--- src/rtl/lsu_pkg.sv ---
// Shared types for the load/store alignment controller: access sizes, FSM states
// and the field positions inside funct3.
package lsu_pkg;

    typedef enum logic [1:0] {
        SZ_B = 2'b00,
        SZ_H = 2'b01,
        SZ_W = 2'b10,
        SZ_D = 2'b11
    } lsu_size_e;

    typedef enum logic [2:0] {
        ST_IDLE  = 3'd0,
        ST_REQ0  = 3'd1,
        ST_WAIT0 = 3'd2,
        ST_REQ1  = 3'd3,
        ST_WAIT1 = 3'd4,
        ST_RESP  = 3'd5
    } lsu_state_e;

    localparam int F3_SIZE_LSB = 0;
    localparam int F3_SIZE_MSB = 1;
    localparam int F3_UNSIGNED = 2;

endpackage

--- src/rtl/lsu_byte_lane.sv ---
// Combinational lane steering: builds the two-word byte-enable mask and the
// two-word shifted store data for an access of a given size at a byte offset.
module lsu_byte_lane
    import lsu_pkg::*;
#(
    parameter  int XLEN  = 32,
    localparam int BE_W  = XLEN / 8,
    localparam int OFF_W = $clog2(BE_W)
) (
    input  logic [OFF_W-1:0]  off,
    input  lsu_size_e         size,
    input  logic [XLEN-1:0]   wdata,
    output logic [2*BE_W-1:0] mask,
    output logic [2*XLEN-1:0] sdata
);

    localparam int MW = 2 * BE_W;

    logic [MW-1:0] base;

    // NOTE: every always_comb output gets a default before the case so no latch is inferred.
    always_comb begin
        base = MW'(8'h01);
        case (size)
            SZ_B:    base = MW'(8'h01);
            SZ_H:    base = MW'(8'h03);
            SZ_W:    base = MW'(8'h0F);
            SZ_D:    base = MW'(8'hFF);
            default: base = MW'(8'h01);
        endcase
    end

    assign mask  = base << off;
    assign sdata = {{XLEN{1'b0}}, wdata} << {off, 3'b000};

endmodule

--- src/rtl/lsu_align_ctrl.sv ---
// Load/store alignment controller between the memory stage and the data bus.
// Define MISALIGN_SPLIT_EN to split word-crossing accesses into two bus beats.
module lsu_align_ctrl
    import lsu_pkg::*;
#(
    parameter  int XLEN = 32,
    localparam int BE_W = XLEN / 8
) (
    input  logic            clk,
    input  logic            reset,
    input  logic            req_valid,
    output logic            req_ready,
    input  logic            req_we,
    input  logic [2:0]      req_funct3,
    input  logic [XLEN-1:0] req_addr,
    input  logic [XLEN-1:0] req_wdata,
    output logic            rsp_valid,
    output logic [XLEN-1:0] rsp_rdata,
    output logic            rsp_err,
    output logic            mem_req,
    input  logic            mem_gnt,
    output logic            mem_we,
    output logic [XLEN-1:0] mem_addr,
    output logic [BE_W-1:0] mem_be,
    output logic [XLEN-1:0] mem_wdata,
    input  logic            mem_rvalid,
    input  logic [XLEN-1:0] mem_rdata
);

    localparam int OFF_W = $clog2(BE_W);
`ifdef MISALIGN_SPLIT_EN
    localparam bit SPLIT = 1'b1;
`else
    localparam bit SPLIT = 1'b0;
`endif

    lsu_state_e        state, state_nxt;
    logic              r_we, r_uns, r_err, r_cross;
    lsu_size_e         r_size;
    logic [OFF_W-1:0]  r_off;
    logic [XLEN-1:0]   r_base, r_wdata, r_b0, r_b1;
    logic [2*BE_W-1:0] lane_mask;
    logic [2*XLEN-1:0] lane_data;

    logic       accept, cross_in, illegal_in, go_beat1;
    logic [3:0] end_byte;

    assign req_ready  = (state == ST_IDLE) && !reset;
    assign accept     = req_valid && req_ready;
    assign end_byte   = 4'(req_addr[OFF_W-1:0]) + (4'd1 << req_funct3[F3_SIZE_MSB:F3_SIZE_LSB]);
    assign cross_in   = end_byte > 4'(BE_W);
    assign illegal_in = ((XLEN == 32) && (req_funct3[F3_SIZE_MSB:F3_SIZE_LSB] == SZ_D))
                      || (req_we && req_funct3[F3_UNSIGNED])
                      || (!SPLIT && cross_in);
    assign go_beat1   = SPLIT && r_cross;

    // NOTE: sequential state uses non-blocking assignments so every flop samples pre-edge values.
    always_ff @(posedge clk) begin
        if (reset) state <= ST_IDLE;
        else       state <= state_nxt;
    end

    // NOTE: request/data holding registers need no reset; they are always written before use.
    always_ff @(posedge clk) begin
        if (accept) begin
            r_we    <= req_we;
            r_uns   <= req_funct3[F3_UNSIGNED];
            r_size  <= lsu_size_e'(req_funct3[F3_SIZE_MSB:F3_SIZE_LSB]);
            r_off   <= req_addr[OFF_W-1:0];
            r_base  <= {req_addr[XLEN-1:OFF_W], {OFF_W{1'b0}}};
            r_wdata <= req_wdata;
            r_err   <= illegal_in;
            r_cross <= cross_in;
        end
        if (state == ST_WAIT0 && mem_rvalid) r_b0 <= mem_rdata;
    end

`ifdef MISALIGN_SPLIT_EN
    always_ff @(posedge clk) begin
        if (state == ST_WAIT1 && mem_rvalid) r_b1 <= mem_rdata;
    end
`else
    assign r_b1 = '0;
`endif

    lsu_byte_lane #(.XLEN(XLEN)) u_lane (
        .off   (r_off),
        .size  (r_size),
        .wdata (r_wdata),
        .mask  (lane_mask),
        .sdata (lane_data)
    );

    always_comb begin
        state_nxt = state;
        case (state)
            ST_IDLE:  if (accept)     state_nxt = illegal_in ? ST_RESP : ST_REQ0;
            ST_REQ0:  if (mem_gnt)    state_nxt = r_we ? (go_beat1 ? ST_REQ1 : ST_RESP) : ST_WAIT0;
            ST_WAIT0: if (mem_rvalid) state_nxt = go_beat1 ? ST_REQ1 : ST_RESP;
`ifdef MISALIGN_SPLIT_EN
            ST_REQ1:  if (mem_gnt)    state_nxt = r_we ? ST_RESP : ST_WAIT1;
            ST_WAIT1: if (mem_rvalid) state_nxt = ST_RESP;
`endif
            ST_RESP:                  state_nxt = ST_IDLE;
            default:                  state_nxt = ST_IDLE;
        endcase
    end

    // Window the two loaded words down to the addressed bytes, then extend.
    logic [XLEN-1:0]        ld_low, ld_ext;
    logic signed [XLEN-1:0] ld_tmp;
    logic [6:0]             ld_sh;

    always_comb begin
        ld_low = XLEN'({r_b1, r_b0} >> {r_off, 3'b000});
        ld_sh  = 7'(XLEN) - (7'd8 << r_size);
        ld_tmp = ld_low << ld_sh;
        if (r_uns) ld_ext = ld_tmp >> ld_sh;
        else       ld_ext = ld_tmp >>> ld_sh;
    end

    always_comb begin
        mem_req   = 1'b0;
        mem_we    = 1'b0;
        mem_addr  = '0;
        mem_be    = '0;
        mem_wdata = '0;
        rsp_valid = 1'b0;
        rsp_err   = 1'b0;
        rsp_rdata = '0;
        case (state)
            ST_REQ0: begin
                mem_req   = 1'b1;
                mem_we    = r_we;
                mem_addr  = r_base;
                mem_be    = lane_mask[BE_W-1:0];
                mem_wdata = r_we ? lane_data[XLEN-1:0] : '0;
            end
            ST_REQ1: begin
                mem_req   = 1'b1;
                mem_we    = r_we;
                mem_addr  = r_base + XLEN'(BE_W);
                mem_be    = lane_mask[2*BE_W-1:BE_W];
                mem_wdata = r_we ? lane_data[2*XLEN-1:XLEN] : '0;
            end
            ST_RESP: begin
                rsp_valid = 1'b1;
                rsp_err   = r_err;
                rsp_rdata = (r_err || r_we) ? '0 : ld_ext;
            end
            default: ;
        endcase
    end

endmodule

--- config.mk ---
export PLATFORM = ihp-sg13g2
export DESIGN_NAME = lsu_align_ctrl
export DESIGN_NICKNAME = d
export VERILOG_FILES = /design/src/rtl/lsu_pkg.sv /design/src/rtl/lsu_byte_lane.sv /design/src/rtl/lsu_align_ctrl.sv
export SDC_FILE = /design/constraint.sdc
export NUM_CORES = 1
export LEC_CHECK = 0
export ABC_CLOCK_PERIOD_IN_PS = 3000
export BUFFER_PORTS_ARGS = -buffer_cell sg13g2_buf_2
export CORE_MARGIN = 24
export CORE_UTILIZATION = 45
export CTS_CLUSTER_DIAMETER = 60
export CTS_CLUSTER_SIZE = 6
export DETAILED_ROUTE_END_ITERATION = 6
export PLACE_DENSITY = 0.66
export RECOVER_POWER = 100
export SLEW_MARGIN = 20
export SYNTH_ARGS = -nofsm -noshare
export SYNTH_HDL_FRONTEND = slang
export SYNTH_HIERARCHICAL = 1
export SYNTH_SLANG_ARGS = --single-unit
--- constraint.sdc ---
create_clock -name clk -period 3 [get_ports clk]
set_input_delay 0.3 -clock clk [delete_from_list [all_inputs] [get_ports clk]]
set_output_delay 0.3 -clock clk [all_outputs]
set_load 0.02 [all_outputs]
Word-level counts from Yosys, hierarchy flattened
Index checks and enable logic that the tools add are counted.

word-level totals
  output and inout port bits = 105
  bits in latches = 0
  input port bits = 105
  memories kept = 0
  register bits = 104
  word-level logic and storage cells = 63
  memory bits (read-only) = 0
  memory bits (writable) = 0

cells by class
  mux-type cells = 19
  reductions and logical operators = 12
  multiply operators = 0
  shifts and indexed selects = 8
  add/subtract/negate cells = 3
  divide/modulo/power cells = 0
  bitwise operators = 0
  magnitude comparators = 1
  eq/ne operators = 11

operators with widths
  kind                     count
  $mux W32                 5
  $pmux W32 S2             2
  $shl A32 B5 Y64          1
  $add A32 B3 Y32 const B  1
  $pmux W8 S4              1
  $shl A32 B7 Y32          1
  $shr A32 B5 Y32          1
  $shr A32 B7 Y32          1
  $sshr A32 B7 Y32         1
  $mux W3                  5
  $pmux W3 S3              1
  $pmux W4 S2              1
  $shl A8 B2 Y8            1
  $shl A4 B2 Y7 const A    1
  $sub A6 B7 Y7 const A    1
  $eq A2 B2 Y1 const B     3
  $eq A3 B2 Y1 const B     2
  $ne A2 B2 Y1 const B     3
  $add A2 B4 Y4            1
  $gt A4 B3 Y1 const B     1
  $logic_and A1 B1 Y1      4
  $mux W1                  4
  $shl A1 B2 Y4 const A    1
  $eq A3 B1 Y1 const B     1
  8 further kinds          10

Depth between registers and ports, before layout
  word-level depth = 7
  gate-level depth with buffers = 8
  depth with buffers taken out = 5

By module
Netlist, hierarchy kept.

by module, submodules not included
  module          area each (µm²)  instances  cells each  sequential area each (µm²)
  lsu_align_ctrl  10925.9          1          624         5094.8
  lsu_byte_lane   1916.0           1          158         0.0

Worst setup path before layout
No wires, ideal clock.

  path kind = reg-to-output
  from = reg r_off[1]
  to = out rsp_rdata[17]
  data required time = 2.700 ns
  cell stages (with the launch flop) = 9
  setup slack = 1.364 ns
  arrival time = 1.336 ns
  buffers on the path = 3
  path through = dfrbpq_1 -> buf_1 -> mux2_1 -> nand3_1 -> o21ai_1 -> o21ai_1 -> buf_2 -> buf_1 -> a21oi_1

on the way
  longest elaborated chain between the ends = 6
  elaborated cells between the ends (all ways) = 7
  classes of those cells = shift: 4; mux: 3

ends and longest elaborated chain
  what                                                        line                                          RTL
  start: declaration                                          lsu_align_ctrl.sv:40                          logic [OFF_W-1:0] r_off;
  start signal: assignment                                    lsu_align_ctrl.sv:69                          r_off <= req_addr[OFF_W-1:0];
  $shr A32 B5 Y32 (*)                                         lsu_align_ctrl.sv:115                         ld_low = XLEN'({r_b1, r_b0} >> {r_off, 3'b000});
  $shl A32 B7 Y32 (*)                                         lsu_align_ctrl.sv:117                         ld_tmp = ld_low << ld_sh;
  $sshr A32 B7 Y32 / $shr A32 B7 Y32 (equally long branches)  lsu_align_ctrl.sv:119, lsu_align_ctrl.sv:118
  $mux W32 (*)                                                lsu_align_ctrl.sv:118                         if (r_uns) ld_ext = ld_tmp >> ld_sh;
  $mux W32 (*)                                                lsu_align_ctrl.sv:149                         rsp_rdata = (r_err || r_we) ? '0 : ld_ext;
  $mux W32 (*)                                                lsu_align_ctrl.sv:131                         case (state)
  end: declaration                                            lsu_align_ctrl.sv:18                          output logic [XLEN-1:0] rsp_rdata,

Mark *: on every way between the ends. The rest lies on a longest branch, timed or not.

Worst setup path in the final report
  from = reg r_base[2]
  to = out mem_addr[24]

on the way
  longest elaborated chain between the ends = 2

ends and longest elaborated chain
  what                      line                   RTL
  start: declaration        lsu_align_ctrl.sv:41   logic [XLEN-1:0] r_base, r_wdata, r_b0, r_b1;
  start signal: assignment  lsu_align_ctrl.sv:70   r_base <= {req_addr[XLEN-1:OFF_W], {OFF_W{1'b0}}};
  $add A32 B3 Y32           lsu_align_ctrl.sv:142  mem_addr = r_base + XLEN'(BE_W);
  $pmux W32 S2              lsu_align_ctrl.sv:131
  end: declaration          lsu_align_ctrl.sv:23   output logic [XLEN-1:0] mem_addr,

No other way between the ends.

==> impl.org <==
** Routing
- The first routing iteration left 250 violations.
- Dividing the detail-routed wire length by the instance count gives 26.5 um.
- In the routed design, unresolved DRC markers number 0.
- The count of nets left with antenna violations once routing finished came out at 0.
- In the routed layout, each cell is associated on average with a via count of 5.45.
- The final layout contains routed wiring with a total length of 30,000 um.
- For this run, the detailed router's first-pass iteration total came to 4.
- Vias after detailed routing :: 6,171

** Clock network
- Number of buffers created by CTS :: 17
- Clock tree from TritonCTS :: built
- Reg clk slew, reported paths :: 0.03 ns
- Counting along the longest clock path gives a buffer depth of 2.
- In this run the number of H-tree levels came out at 4.
- Counting every sink on the clock net gives 104.
- Total setup buffers inserted after CTS :: 0
- The number of hold buffers added after CTS was 0.
- At the later pin of the worst-skew pair, clock insertion delay measures 0.30 ns.
- The number of gates resized after CTS was 0.
- The tree is rooted in a buf_8.

** Run status
- Outcome :: complete, but fails checks
- Violated checks :: max-fanout violations

** Finish
- At the end of the flow the core is filled with cells to 0.569.
- Layout cell share with drive strength beyond 1 :: 0.113
- The final layout contains 1,232 nets.
- The number of antenna diodes in the final layout is 0.
- From synthesis to final layout, the design area changed by 24.1%.

** Floorplan
- The floorplan step defined a die boundary enclosing 47,100 um^2.
- The initial utilization of the core area, before any placement, comes to 0.458.
- Die X :: 217 um
- Row count :: 44
- Tap cells :: 0
- The region available for standard cell placement spans 28,000 um^2.
- The floorplan step set the die height to 217 um.
- 210 I/O pins were placed.

** Hold path
- Endpoint with the worst hold slack :: r_b0[26]$_DFFE_PP_
- Number of instances on the worst hold path :: 2
- In this run the most critical hold path is launched from mem_rdata[26].
- The path class of the tightest hold or removal check is input port to flip-flop.

** Setup path
- Of all nets on the critical path, the largest fanout is 8.
- The worst register-to-register path has a setup slack of 1.24 ns.
- Data required time of the worst path :: 2.70 ns
- Destination of the worst register-to-register timing path :: r_b0[15]$_DFFE_PP_
- Depth of the most critical reg-to-reg path :: 5
- STA classifies the critical path endpoint as a primary output.
- Category of the worst setup path launch point :: flip-flop
- At the worst endpoint, the arrival time is 1.93 ns.
- The critical path is of the flip-flop to primary output type.
- The startpoint identified for the worst register-to-register timing path is state[0]$_SDFFE_PP0P_.

** Synth
- The cell area that synthesis handed to floorplanning was 12,800 um^2.
- Primary flip-flop cell chosen by synthesis mapping :: dfrbpq_1
- After synthesis, the most frequently instantiated cells are mux2_1, dfrbpq_1, a21oi_1.
- Syn. warnings :: 4
- Synthesis inferred 104 register bits.
- Cell accounting for the most synthesized area :: dfrbpq_1
- The share of synthesized area in the top cell type comes to 0.397.
- By area the synthesized netlist is led by dfrbpq_1, mux2_1, a21oi_1, nor2_1, and2_1.
- Counting distinct cell types in the post-synthesis netlist gives 37.
- Leading cell type by number of instances after synthesis :: mux2_1
- Synthesized area per cell :: 16.4 um^2
- For this run, the register share of the synthesized area comes to 0.397.
- Syn Inst Count :: 782

** Timing
- Setup repair after global routing left no endpoint under its margin.
- Number of setup violations in the final report :: 0
- Ratio of final minimum period to clock period :: 0.745
- Adding up every negative setup slack in the final design gives 0 ns.
- Hold Vio Cnt, Final :: 0
- The worst pin sits at a relative slew slack of 0.679.
- Worst-margin pin slew :: 0.805 ns
- Min Tclk post-route :: 2.23 ns
- Max-slew violation total from the final report :: 0
- The number of max-fanout violations in the final report was 1.
- On the final layout, the worst clock skew is 0.00337 ns.
- Fmax :: 448 MHz

** Power and ir drop
- IR analysis of the VDD net gives a maximum drop of 10.5 mV.
- Leakage :: 831 nW
- The share of total power dissipated in combinational logic is 0.386.
- The share of total power dissipated in sequential elements is 0.447.
- For this design the total switching power over the nets is 2.23 mW.
- After layout, the design draws a total of 7.34 mW.
- Of the total power, the clock network draws 0.168.
- Power Density :: 460 nW/um^2
- Fraction of power spent switching nets :: 0.305
- The internal portion of the total power is 5.10 mW.

** GRT
- Wire length of the first global-routing pass :: 45,000 um
- For this run the aggregate overflow at the end of global routing stands at 0.
- For this run, the total global-route usage over all layers was measured as 0.0840.
- Pin count of the biggest net entering global routing :: 17
- Number of global-route vias before repair :: 6,441
- Number of antenna violations at the first check in global routing :: 0

** Flow run
- Reported max-cap violation count :: 0

** Placed design
- The congestion estimate from routability-driven global placement came to 0.565.
- Summed over all nets, the half-perimeter wirelength after detailed placement is 24,700 um.
- Number of buffers inserted by port buffering :: 207
-- per-stage QoR --
| step | area [um^2] | hold slack [ns] | cells | worst slack (ns) |
|---|---|---|---|---|
| after CTS | 16100 | 0.162 | 1133 | 0.834 |
| after global routing | 15900 | 0.153 | 1133 | 0.586 |
| final | 15900 | 0.185 | 1133 | 0.766 |
| after detailed placement | 15300 | 0.290 | 1108 | 1.17 |
| after global placement | 15300 | 0.284 | 1108 | 1.21 |
| after floorplan | 13600 | 0.269 | 893 | 1.36 |
-- final cells by class --
| class | instances | area [um^2] |
|---|---|---|
| Timing Repair Buffer | 284 | 2250 |
| Clock buffer | 17 | 749 |
| Multi-Input combinational cell | 594 | 6900 |
| Clock inverter | 8 | 43.5 |
| Fill cell | 1626 | 12100 |
| Inverter | 12 | 72.6 |
| Tie cell | 114 | 827 |
| Sequential cell | 104 | 5090 |
-- logic make-up (layout without fill, tap and decap cells) --
kind of cell / after synthesis / after routing / synth area share
AOI/OAI and AO/OA: 111 / 111 / 0.0818
xor gates and xnor gates: 29 / 29 / 0.0328
buffers and inverters: 81 / 321 / 0.0630
DFF: 104 / 104 / 0.397
muxes: 164 / 164 / 0.232
other: 3 / 114 / 0.00170
and+or+nand+nor: 290 / 290 / 0.192
-- placed cells by master, fill, tap and decap left out, types with 11 or more instances in the layout --
cell type / instances
nor2b_1: 12
nand2_1: 52
nand4_1: 11
a21oi_1: 85
tiehi: 104
dfrbpq_1: 104
and2_1: 66
xor2_1: 21
buf_16: 16
buf_2: 106
nor3_1: 11
nor2_1: 84
mux2_1: 163
inv_1: 18
nand2b_1: 23
buf_1: 178
nand3_1: 11
-- power groups by stage --
stage               logic [mW]  clock network, mW  registers, mW
floorplan                 2.38                  0           3.13
global placement          2.86                  0           3.30
detailed placement        2.87                  0           3.31
CTS                       2.90               1.26           3.29
global route              3.10               1.30           3.37
finish                    2.83               1.23           3.28
-- critical path, cell delays in order, from the launching register on --
cell and delay (ns):
dfrbpq_1 0.23, nand4_1 0.21, nor4_1 0.29, buf_1 0.23, buf_1 0.19, nand4_1 0.16
xor2_1 0.13, nor2_1 0.06, buf_1 0.13
-- state kept, by name, summed over array words and instances (netlist names), 2 cells and up --
| name | flops |
|---|---|
| r_base | 30 |
| r_wdata | 32 |
| r_off | 2 |
| r_size | 2 |
| state | 3 |
| r_b0 | 32 |
-- worst max-delay path by stage --
stage	startpoint	endpoint	slack, ns
global placement	r_size[0]$_DFFE_PP_	rsp_rdata[20]	1.21
CTS	r_base[2]$_DFFE_PP_	mem_addr[24]	0.83
detailed placement	r_base[2]$_DFFE_PP_	mem_addr[24]	1.17
finish	r_base[2]$_DFFE_PP_	mem_addr[24]	0.77
floorplan	r_off[1]$_DFFE_PP_	rsp_rdata[17]	1.36
global route	r_base[2]$_DFFE_PP_	mem_addr[20]	0.59
-- metal layers --
metal | part of all wire | wire (um) | vias up | GRT usage
Metal5 | 0 | 0 | - | 0
Metal2 | 0.52 | 15500 | 2782 | 0.203
Metal4 | 0.014 | 419 | 0 | 0
Metal1 | - | - | 3317 | -
Metal3 | 0.47 | 14100 | 72 | 0.139
Power figures use the tool's default switching activity.
